`config.mk`:
```
export PLATFORM = asap7
export DESIGN_NAME = ccr_unit
export DESIGN_NICKNAME = d
export VERILOG_FILES = /design/src/rtl/ccr_unit.sv
export SDC_FILE = /design/constraint.sdc
export NUM_CORES = 1
export LEC_CHECK = 0
export ABC_AREA = 0
export BUFFER_PORTS_ARGS = -buffer_cell BUFx2_ASAP7_75t_R
export CAP_MARGIN = 0
export CELL_PAD_IN_SITES_DETAIL_PLACEMENT = 0
export CELL_PAD_IN_SITES_GLOBAL_PLACEMENT = 1
export CORE_AREA = 1 1 5.1 5.3
export CORNER = TC
export DETAILED_ROUTE_END_ITERATION = 8
export DIE_AREA = 0 0 6.1 6.3
export PLACE_DENSITY = 0.79
export SETUP_SLACK_MARGIN = 20.0
export SYNTH_ARGS = -nofsm -noshare
export SYNTH_HDL_FRONTEND = slang
export SYNTH_SLANG_ARGS = --single-unit
export TNS_END_PERCENT = 1
```
`constraint.sdc`:
```
# times in ps, capacitances in fF
create_clock -name CLK -period 410 [get_ports CLK]
set_input_delay 82 -clock CLK [delete_from_list [all_inputs] [get_ports CLK]]
set_output_delay 82 -clock CLK [all_outputs]
set_load 5 [all_outputs]
```
`src/rtl/ccr_unit.sv`:
```
// Condition-code register: ALU flag capture, branch evaluation with flag clear,
// and an optional interrupt shadow stack enabled by defining CCR_SHADOW_EN.
module ccr_unit #(
  parameter int SHADOW_DEPTH = 2
) (
  input  logic       CLK,
  input  logic       RST,
  input  logic       Stall,
  input  logic [3:0] Alu_Flags,
  input  logic [3:0] Flag_WE,
  input  logic       Br_Req,
  input  logic [1:0] Br_Cond,
  input  logic       Int_Save,
  input  logic       Int_Restore,
  output logic [3:0] CCR,
  output logic       Carry_In,
  output logic       Br_Taken,
  output logic       Shadow_Err
);

  logic [3:0] ccr_p1;
  logic       br_taken_p1;
  logic       br_hit;
  logic [3:0] ccr_upd;
  logic [3:0] ccr_nxt;

  // Branch clear is applied first so a same-cycle ALU write to that flag wins.
  always_comb begin
    br_hit  = Br_Req & ccr_p1[Br_Cond];
    ccr_upd = ccr_p1;
    if (br_hit) ccr_upd[Br_Cond] = 1'b0;
    ccr_upd = (ccr_upd & ~Flag_WE) | (Alu_Flags & Flag_WE);
  end

`ifdef CCR_SHADOW_EN
  localparam int CNT_W = $clog2(SHADOW_DEPTH + 1);
  localparam logic [CNT_W-1:0] DEPTH_C = CNT_W'(SHADOW_DEPTH);

  logic [CNT_W-1:0] cnt_p1;
  logic             err_p1;
  logic [3:0]       stack_p1 [SHADOW_DEPTH];
  logic [3:0]       top;
  logic             push;
  logic             pop;

  // Simultaneous save and restore cancel each other out.
  assign push = Int_Save & ~Int_Restore;
  assign pop  = Int_Restore & ~Int_Save;

  always_comb begin
    top = '0;
    for (int i = 0; i < SHADOW_DEPTH; i++)
      if (cnt_p1 == CNT_W'(i + 1)) top = stack_p1[i];
  end

  always_comb begin
    ccr_nxt = ccr_upd;
    if (pop) ccr_nxt = (cnt_p1 != '0) ? top : ccr_p1;
  end

  always_ff @(posedge CLK or posedge RST) begin
    if (RST) begin
      cnt_p1 <= '0;
      err_p1 <= 1'b0;
    end else if (!Stall) begin
      if (push) begin
        if (cnt_p1 == DEPTH_C) err_p1 <= 1'b1;
        else                   cnt_p1 <= cnt_p1 + 1'b1;
      end
      if (pop) begin
        if (cnt_p1 == '0) err_p1 <= 1'b1;
        else              cnt_p1 <= cnt_p1 - 1'b1;
      end
    end
  end

  // Stack entries carry no reset; the count alone defines which are live.
  always_ff @(posedge CLK) begin
    if (!Stall && push && (cnt_p1 != DEPTH_C)) begin
      for (int i = 0; i < SHADOW_DEPTH; i++)
        if (cnt_p1 == CNT_W'(i)) stack_p1[i] <= ccr_p1;
    end
  end

  assign Shadow_Err = err_p1;
`else
  localparam int unused_depth = SHADOW_DEPTH;
  logic unused_int;

  assign unused_int = Int_Save ^ Int_Restore;
  assign ccr_nxt    = ccr_upd;
  assign Shadow_Err = 1'b0;
`endif

  // Execute-stage register boundary
  always_ff @(posedge CLK or posedge RST) begin
    if (RST) begin
      ccr_p1      <= '0;
      br_taken_p1 <= 1'b0;
    end else if (!Stall) begin
      ccr_p1      <= ccr_nxt;
      br_taken_p1 <= br_hit;
    end
  end

  assign CCR      = ccr_p1;
  assign Carry_In = ccr_p1[2];
  assign Br_Taken = br_taken_p1;

endmodule

```
==> impl_metrics.py, run 1 <==
metrics = {
    "yosys": {
        "syn_area_um2": 4.709,
        "synth_seq_cells": 5,
        "ys_seq_area_frac": 0.4025,
        "yosysWarningCount": 1,
        "synthDistinctLibCells": 13,
        "netlist_instances": 38,
        "synth_area_per_cell_um2": 0.1239,
    },
    "layout": {
        "antenna_cells": 0,
        "final_net_count": 80,
        "drive_above_1_share": 0.4286,
        "synthToLayoutAreaGrowth_pct": 54.81,
    },
    "critical_path": {
        "r2r_start": "CCR[0]",
        "critPathMaxFanout": 4,
        "crit_type": "reg -> out",
        "worstPathCellList": "INVx1, BUFx2",
        "startpoint": "CCR[2]",
        "critPathLaunchType": "register",
        "cp.arrival_ps": 161,
        "slowest_delay_ps": 74,
        "crit_required_ps": 328,
        "worst_path_max_delay_cell": "DFFASRHQNx1",
        "critPathCaptureType": "primary output",
    },
    "placement": {
        "io_buffers": 19,
        "dpl.hpwl_um": 88.20,
        "routabilityCongestion": 0.4706,
    },
    "grt": {
        "grt_overflow": 0,
        "grt_pass1_vias": 468,
        "grt_start_max_net_pins": 11,
        "grt_pass1_wl_um": 172,
        "grt.total_usage": 0.03642,
    },
    "die": {
        "num_rows": 15,
        "die_h_um": 6.300,
        "ios": 23,
        "dieWidth_um": 6.100,
        "dieArea_um2": 38.43,
        "core_area_um2": 16.40,
        "initial_core_util": 0.2871,
    },
    "power": {
        "vdd_drop_max_uv": 1121,
        "internal-power_uw": 30.22,
        "p_seq_frac": 0.323,
        "combPwrFrac": 0.349,
        "switching_share": 0.3772,
        "pwr-share-clk": 0.327,
        "p_switching_uw": 18.31,
        "leakagePower_uw": 0.004151,
        "power.density_nw_per_um2": 6658,
    },
    "drt": {
        "wl_per_cell_um": 1.151,
        "dr_wl_m4_um": 21,
        "drt-vias-per-instance": 5.043,
        "top_layer": "M5",
        "via_count": 469,
        "dr_wl_m3_um": 42,
        "drt-initial-drc-count": 5,
        "drc": 0,
        "drt-m2-wl_um": 36,
        "drtPass1Iterations": 2,
        "drtAntennaViolNets": 0,
        "totalWireLength_um": 107,
    },
    "clock_network": {
        "ctsResizeCount": 0,
        "clock-sinks": 5,
        "cts-root-buf": "BUFx2",
        "postCtsSetupBuffers": 0,
        "tritoncts": "done",
        "worstSkewPairLatency_ps": 36,
        "clkSlewWorstSetupHoldPaths_ps": 13,
        "numCtsBuffers": 3,
        "clockBufferDepth": 2,
        "h-tree-depth": 1,
        "postCtsHoldBufs": 0,
    },
    "sta": {
        "fin_crit_sh": 0.5918,
        "tns_ps": 0,
        "rsz0062_at_grt": "false",
        "slew_headroom": 0.8508,
        "worst_pin_slew_ps": 47.74,
        "holdWs_ps": 52.72,
        "finClkSkew_ps": 0.6745,
        "min_period_ps": 242.6,
        "clock.fmax_ghz": 4.121,
        "hold_viol": 0,
        "maxSlewViolCount": 0,
        "setup_viol": 0,
    },
    "status": {
        "outcome": "completed",
    },
    "hold_path": {
        "hold_path_class": "in -> async",
    },
    "job": {
        "cap_violations": 0,
    },
}
==> critical path: cells and delay by family, from the launching register on <==
family	cells	cell delay (ps)
buffers and inverters	2	50
DFF	1	74
==> path summary, 6_finish.rpt <==
kind | endpoint | slack, ps | cells past startpoint
max | Carry_In | 167 | 2
min | CCR[2] | 53 | 2
max reg2reg | Br_Taken | 251 | 3
min reg2reg | CCR[1] | 77 | 2
max in group asynchronous | CCR[0] | 345 | 2
min in group CLK | CCR[3] | 71 | 2
==> power groups by stage <==
stage / combinational (uW) / clock (uW) / sequential [uW]
2_1_floorplan: 11.4 / 0 / 15.7
3_3_place_gp: 16.9 / 0 / 15.9
3_5_place_dp: 17.0 / 0 / 15.9
4_1_cts: 17.0 / 16.1 / 15.7
5_1_grt: 17.7 / 16.6 / 15.9
6_report: 17.0 / 15.9 / 15.7
==> registers in the layout (all words and copies together) (netlist names) <==
signal / flops
CCR: 4
Br_Taken: 1
==> cell usage in the layout, fill, tap and decap left out, drive strengths merged <==
cell       netlist  routed
BUF              2      23
INV             10      10
DFFASRHQN        5       5
TIEHI            1       5
OR5              4       4
AOI21            4       4
AO32             4       4
NOR2             2       2
AO21             2       2
AND3             2       2
AO222            1       1
TIELO            1       1
==> routing by layer <==
layer | track usage | up-vias
M6 | 0 | 0
M3 | 0.05614 | 37
M7 | 0 | -
M1 | - | 179
M5 | 0.01959 | 0
M2 | 0.06612 | 245
M4 | 0.04358 | 8
==> logic make-up (layout without fill, tap and decap cells) <==
group           Yosys count  count (layout)  synth area share
compound gates           11              11            0.2724
other cells               2               6           0.01858
flops                     5               5            0.4025
simple gates              8               8            0.1734
buf+inv                  12              33            0.1331
==> metrics by stage <==
step / utilization / instances / power (uW) / instance area, um2 / worst slack, ps
floorplan: - / 42 / 27.07 / 4.884 / 183.2
global placement: 0.4267 / 89 / 32.85 / 6.998 / 203.8
detailed placement: 0.4267 / 89 / 32.95 / 6.998 / 203.3
CTS: 0.4444 / 93 / 48.82 / 7.290 / 166.9
global route: 0.4444 / 93 / 50.20 / 7.290 / 162.3
finish: 0.4444 / 93 / 48.53 / 7.290 / 167.4
==> synthesized netlist by cell type (all sizes together) <==
cell	count	share of area
INV	10	0.10
DFFASRHQN	5	0.40
AO32	4	0.099
AOI21	4	0.099
OR5	4	0.099
AND3	2	0.037
AO21	2	0.037
BUF	2	0.031
NOR2	2	0.037
AO222	1	0.037
TIEHI	1	0.0093
TIELO	1	0.0093
==> final cells by class <==
type / count / area [um2]
multi-input cells: 19 / 2.100
clock buffers: 4 / 0.2916
inverters: 10 / 0.4811
fillers: 111 / 9.113
repair buffers: 19 / 1.385
well taps: 30 / 0.8748
flip-flops and latches: 5 / 1.895
tie cells: 6 / 0.2624
Power figures use the tool's default switching activity.
==> run 2: changes to the inputs <==
--- a/config.mk
+++ b/config.mk
@@ -5,16 +5,15 @@
 export SDC_FILE = /design/constraint.sdc
 export NUM_CORES = 1
 export LEC_CHECK = 0
-export ABC_AREA = 0
+export ABC_AREA = 1
 export BUFFER_PORTS_ARGS = -buffer_cell BUFx2_ASAP7_75t_R
 export CAP_MARGIN = 0
 export CELL_PAD_IN_SITES_DETAIL_PLACEMENT = 0
 export CELL_PAD_IN_SITES_GLOBAL_PLACEMENT = 1
-export CORE_AREA = 1 1 5.1 5.3
+export CORE_UTILIZATION = 30
 export CORNER = TC
 export DETAILED_ROUTE_END_ITERATION = 8
-export DIE_AREA = 0 0 6.1 6.3
-export PLACE_DENSITY = 0.79
+export PLACE_DENSITY = 0.8
 export SETUP_SLACK_MARGIN = 20.0
 export SYNTH_ARGS = -nofsm -noshare
 export SYNTH_HDL_FRONTEND = slang
==> constraint.sdc (replaced) <==
# times in ps, capacitances in fF
create_clock -name CLK -period 200 [get_ports CLK]
set_input_delay 40 -clock CLK [delete_from_list [all_inputs] [get_ports CLK]]
set_output_delay 40 -clock CLK [all_outputs]
set_load 5 [all_outputs]
==> impl_metrics.py, run 2 <==
metrics = {
    "drt": {
        "drt-initial-drc-count": 0,
        "wl_per_cell_um": 1.000,
        "drtPass1Iterations": 1,
        "totalWireLength_um": 115,
        "drt-vias-per-instance": 4.391,
        "drc": 0,
        "via_count": 505,
        "drtAntennaViolNets": 0,
    },
    "layout": {
        "largest_register_ffs": 4,
        "synthToLayoutAreaGrowth_pct": 50.01,
        "drive_above_1_share": 0.4940,
        "final_cell_mix": "17 x BUFx2, 12 x INVx1, 7 x NAND2x1",
        "fin_util": 0.4799,
        "layoutNonFillerInstCount": 115,
        "final_net_count": 100,
        "final_common_cell": "BUFx2",
        "antenna_cells": 0,
    },
    "yosys": {
        "synth_top_area_cell": "DFFASRHQNx1",
        "syn_area_um2": 6.269,
        "yosys.area_share.adder": 0,
        "netlist_instances": 56,
        "yosys-top-cells-area": "DFFASRHQNx1 30%, NAND2x1 11%, OAI21x1 11%, NAND2x2 9.3%, INVx1 8.4%",
        "async_reset_ff_frac": 1.000,
        "synth_comb_area_leader": "simple AND/OR/NAND/NOR gates",
        "synth_area_per_cell_um2": 0.1119,
        "netlist.area_leader.share": 0.3023,
        "synth_simple_gate_area_frac": 0.2744,
        "synth.most_common_cell": "INVx1",
        "ys_seq_area_frac": 0.3023,
        "yosysWarningCount": 1,
        "synth-compound-area-share": 0.2140,
        "synth_common_cells": "12 x INVx1, 8 x NAND2x1, 6 x OAI21x1",
        "synth_xor_area_frac": 0,
        "synth_seq_cells": 5,
        "synthDistinctLibCells": 16,
        "synth_ff_type": "DFFASRHQNx1",
    },
    "sta": {
        "clock.fmax_ghz": 5.101,
        "rsz0062_at_grt": "true",
        "setup_viol": 0,
        "min_period_ps": 196.0,
        "hold_viol": 0,
        "finClkSkew_ps": 1.933,
        "slew_headroom": 0.8160,
        "maxSlewViolCount": 0,
        "worst_pin_slew_ps": 58.88,
        "fin_crit_sh": 0.9802,
    },
    "critical_path": {
        "cp.arrival_ps": 215,
        "worst_path_max_delay_cell": "DFFASRHQNx1",
        "critPathMaxFanout": 5,
        "critPathLaunchType": "register",
        "critPathCaptureType": "register",
        "worstPathCellList": "INVx8, NAND2x2, AOI21x1, OAI21x1, OAI21x1, NAND2x2",
        "slowest_delay_ps": 76,
        "crit_type": "reg -> reg",
        "crit_required_ps": 219,
    },
    "die": {
        "dieWidth_um": 6.571,
        "dieArea_um2": 43.18,
        "ios": 23,
        "num_rows": 16,
        "initial_core_util": 0.3199,
        "die_h_um": 6.571,
        "core_area_um2": 19.60,
    },
    "placement": {
        "placed_cells": 111,
        "io_buffers": 19,
        "routabilityCongestion": 0.4950,
        "dpl.hpwl_um": 98.90,
    },
    "clock_network": {
        "clockBufferDepth": 2,
        "postCtsHoldBufs": 0,
        "tritoncts": "done",
        "h-tree-depth": 1,
        "clock-sinks": 5,
        "postCtsSetupBuffers": 0,
        "cts-root-buf": "BUFx2",
        "worstSkewPairLatency_ps": 36,
        "clkSlewWorstSetupHoldPaths_ps": 14,
        "numCtsBuffers": 3,
    },
    "grt": {
        "grt_start_max_net_pins": 9,
        "grt_pass1_wl_um": 189,
        "grt_pass1_vias": 538,
        "grt_overflow": 0,
        "grt.total_usage": 0.03647,
    },
    "power": {
        "vdd_drop_max_uv": 2934,
        "leakagePower_uw": 0.006749,
        "power.density_nw_per_um2": 12370,
    },
    "job": {
        "cap_violations": 0,
    },
    "hold_path": {
        "hold_path_class": "in -> async",
    },
    "status": {
        "outcome": "completed",
    },
}
==> run 2: power by group <==
group          switching [uW]  internal [uW]
Clock                    13.1           20.0
Sequential               3.09           27.3
Combinational            29.5           23.2
==> run 2: layout make-up <==
class,count,area [um2]
Fill cell,126,10.19
Multi-Input combinational cell,29,3.120
Timing Repair Buffer,22,1.968
Sequential cell,5,1.895
Inverter,17,0.9331
Tap cell,32,0.9331
Clock buffer,4,0.2916
Tie cell,6,0.2624
==> run 2: worst paths after layout <==
check	startpoint	endpoint	slack (ps)	depth (start not counted)
worst max register to register	CCR[0]	CCR[1]	4	6
worst min-delay path	RST	CCR[3]	10	2
worst min register to register	Br_Taken	Br_Taken	58	1
min in group CLK	Stall	Br_Taken	25	3
max in group asynchronous	RST	CCR[0]	177	2
worst max-delay path	CCR[0]	CCR[1]	4	6
==> run 2: metal layers <==
metal	GRT usage	part of all wire	wire [um]
M2	0.06112	0.30	35
M3	0.05913	0.43	50
M4	0.03267	0.15	17
M5	0.03144	0.096	11
M6	0	0	0
M7	0	0	0
==> run 2: timing repair <==
action	CTS	global route
endpoints found under the setup margin	11	11
pin swaps	0	2
resized for setup	1	13
endpoints found under the hold margin	0	0
==> run 2: logic make-up (layout without fill, tap and decap cells) <==
| logic type | count (synthesis) | after routing |
|---|---|---|
| flip-flops | 5 | 5 |
| AND/OR/NAND/NOR | 17 | 17 |
| buffers and inverters | 20 | 43 |
| AO/OA/AOI/OAI | 12 | 12 |
| other | 2 | 6 |
==> run 2: worst max-delay path: cells and delay by family (launching register included) <==
kind	cells	cell delay, ps
flip-flops	1	76
AO/OA/AOI/OAI	3	65
AND/OR/NAND/NOR	2	24
buffers and inverters	1	12
==> run 2: per-stage QoR <==
stage,hold slack (ps),worst slack (ps),TNS [ps],total power [uW],instance area (um2)
6_report,10.23,3.954,0,116.3,9.404
5_1_grt,9.585,-1.761,-4.812,121.1,9.404
4_1_cts,11.42,3.524,0,111.8,9.098
2_1_floorplan,29.51,5.081,0,66.32,6.503
3_5_place_dp,51.29,1.319,0,78.33,8.792
3_3_place_gp,50.84,2.060,0,78.05,8.792
==> run 3: changes to the inputs <==
--- a/config.mk
+++ b/config.mk
@@ -5,15 +5,14 @@
 export SDC_FILE = /design/constraint.sdc
 export NUM_CORES = 1
 export LEC_CHECK = 0
-export ABC_AREA = 1
 export BUFFER_PORTS_ARGS = -buffer_cell BUFx2_ASAP7_75t_R
 export CAP_MARGIN = 0
 export CELL_PAD_IN_SITES_DETAIL_PLACEMENT = 0
 export CELL_PAD_IN_SITES_GLOBAL_PLACEMENT = 1
-export CORE_UTILIZATION = 30
+export CORE_UTILIZATION = 27
 export CORNER = TC
 export DETAILED_ROUTE_END_ITERATION = 8
-export PLACE_DENSITY = 0.8
+export PLACE_DENSITY_LB_ADDON = 0.1
 export SETUP_SLACK_MARGIN = 20.0
 export SYNTH_ARGS = -nofsm -noshare
 export SYNTH_HDL_FRONTEND = slang
==> impl_metrics.py, run 3 (synthesis gave the netlist of run 1 again) <==
metrics = {
    "status": {
        "outcome": "completed",
    },
    "clock_network": {
        "clkSlewWorstSetupHoldPaths_ps": 13,
        "clockBufferDepth": 2,
        "h-tree-depth": 1,
        "tritoncts": "done",
        "numCtsBuffers": 3,
        "clock-sinks": 5,
        "worstSkewPairLatency_ps": 36,
        "cts-root-buf": "BUFx2",
    },
    "sta": {
        "rsz0062_at_grt": "true",
        "slew_headroom": 0.8597,
        "holdWs_ps": 10.87,
        "fin_crit_sh": 0.8929,
        "clock.fmax_ghz": 5.600,
        "hold_viol": 0,
        "min_period_ps": 178.6,
        "finClkSkew_ps": 0.8427,
        "setup_viol": 0,
        "tns_ps": 0,
        "worst_pin_slew_ps": 44.89,
        "maxSlewViolCount": 0,
    },
    "hold_path": {
        "hold_path_class": "in -> async",
    },
    "drt": {
        "drc": 0,
        "via_count": 484,
        "drtPass1Iterations": 2,
        "drtAntennaViolNets": 0,
        "drt-initial-drc-count": 17,
        "drt-vias-per-instance": 4.939,
        "totalWireLength_um": 112,
        "wl_per_cell_um": 1.143,
    },
    "power": {
        "switching_share": 0.3635,
        "p_switching_uw": 38.89,
        "internal-power_uw": 68.10,
        "vdd_drop_max_uv": 3498,
        "p_seq_frac": 0.280,
        "power.density_nw_per_um2": 13720,
        "combPwrFrac": 0.415,
        "pwr-share-clk": 0.305,
        "leakagePower_uw": 0.004876,
    },
    "layout": {
        "antenna_cells": 0,
        "largest_register_ffs": 4,
        "synthToLayoutAreaGrowth_pct": 65.65,
        "final_net_count": 85,
        "final_common_cell": "BUFx2",
        "final_cell_mix": "19 x BUFx2, 9 x BUFx3, 6 x INVx1",
        "fill_cells": 105,
        "layoutNonFillerInstCount": 98,
        "drive_above_1_share": 0.4853,
    },
    "job": {
        "cap_violations": 0,
    },
    "critical_path": {
        "cp.arrival_ps": 139,
        "crit_required_ps": 160,
        "startpoint": "CCR[1]",
        "r2r_start": "CCR[3]",
        "crit_type": "reg -> out",
        "critPathMaxFanout": 2,
        "critPathLaunchType": "register",
        "critPathCaptureType": "primary output",
    },
    "grt": {
        "grt_start_max_net_pins": 11,
        "grt_pass1_wl_um": 176,
        "grt_pass1_vias": 469,
        "grt.total_usage": 0.04032,
        "grt_overflow": 0,
    },
    "placement": {
        "routabilityCongestion": 0.4669,
        "placed_cells": 89,
        "dpl.hpwl_um": 91.30,
        "io_buffers": 19,
    },
    "die": {
        "die_h_um": 6.176,
        "dieArea_um2": 38.14,
        "initial_core_util": 0.2833,
        "num_rows": 15,
        "ios": 23,
        "dieWidth_um": 6.176,
        "core_area_um2": 16.62,
    },
}
-- run 3: path summary, 6_finish.rpt --
path                       cells after the start       end  slack (ps)
max                                            2    CCR[1]          21
max reg2reg                                    3    CCR[3]          34
min in group CLK                               2    CCR[2]          29
min                                            2    CCR[2]          11
min reg2reg                                    2  Br_Taken          79
max in group asynchronous                      2    CCR[0]         177
-- run 3: worst max-delay path, cell delays in order (launching register included) --
cell and delay [ps]:
DFFASRHQNx1 60, INVx1 17, BUFx3 26
-- run 3: repair_timing --
action                                  CTS  global route
pin swaps                                 0             0
gates resized for setup                   0             4
setup buffers                             4             1
hold buffers                              0             0
endpoints found under the setup margin    5             4
-- run 3: per-layer routing --
layer | share of wire | up-vias | global-route usage | routed length (um)
M2 | 0.29 | 252 | 0.05864 | 33
M6 | 0 | 0 | 0 | 0
M5 | 0.080 | 0 | 0.02161 | 9
M3 | 0.50 | 28 | 0.07761 | 56
M7 | 0 | - | 0 | 0
M1 | - | 189 | - | -
M4 | 0.12 | 15 | 0.04333 | 13
-- run 3: layout make-up --
class                           count  area (um2)  area share
Multi-Input combinational cell     19       2.100      0.2692
Sequential cell                     5       1.895      0.2430
Timing Repair Buffer               24       1.881      0.2411
Tap cell                           30      0.8748      0.1121
Inverter                           10      0.4957     0.06355
Clock buffer                        4      0.2916     0.03738
Tie cell                            6      0.2624     0.03364
-- run 3: metrics by stage --
step	power [uW]	util	instance area [um2]	worst slack, ps
after floorplan	55.72	-	4.899	28.02
after global placement	67.81	0.4219	7.013	34.38
after detailed placement	67.85	0.4219	7.013	34.23
after CTS	105.0	0.4605	7.655	15.95
after global routing	110.8	0.4693	7.800	15.69
final	107.0	0.4693	7.800	21.42
-- run 3: power by group through the flow --
stage	registers (uW)	clock network, uW	logic, uW
2_1_floorplan	32.3	0	23.4
3_3_place_gp	32.8	0	35.1
3_5_place_dp	32.7	0	35.1
4_1_cts	30.0	32.8	42.1
5_1_grt	30.3	34.2	46.3
6_report	30.0	32.6	44.4
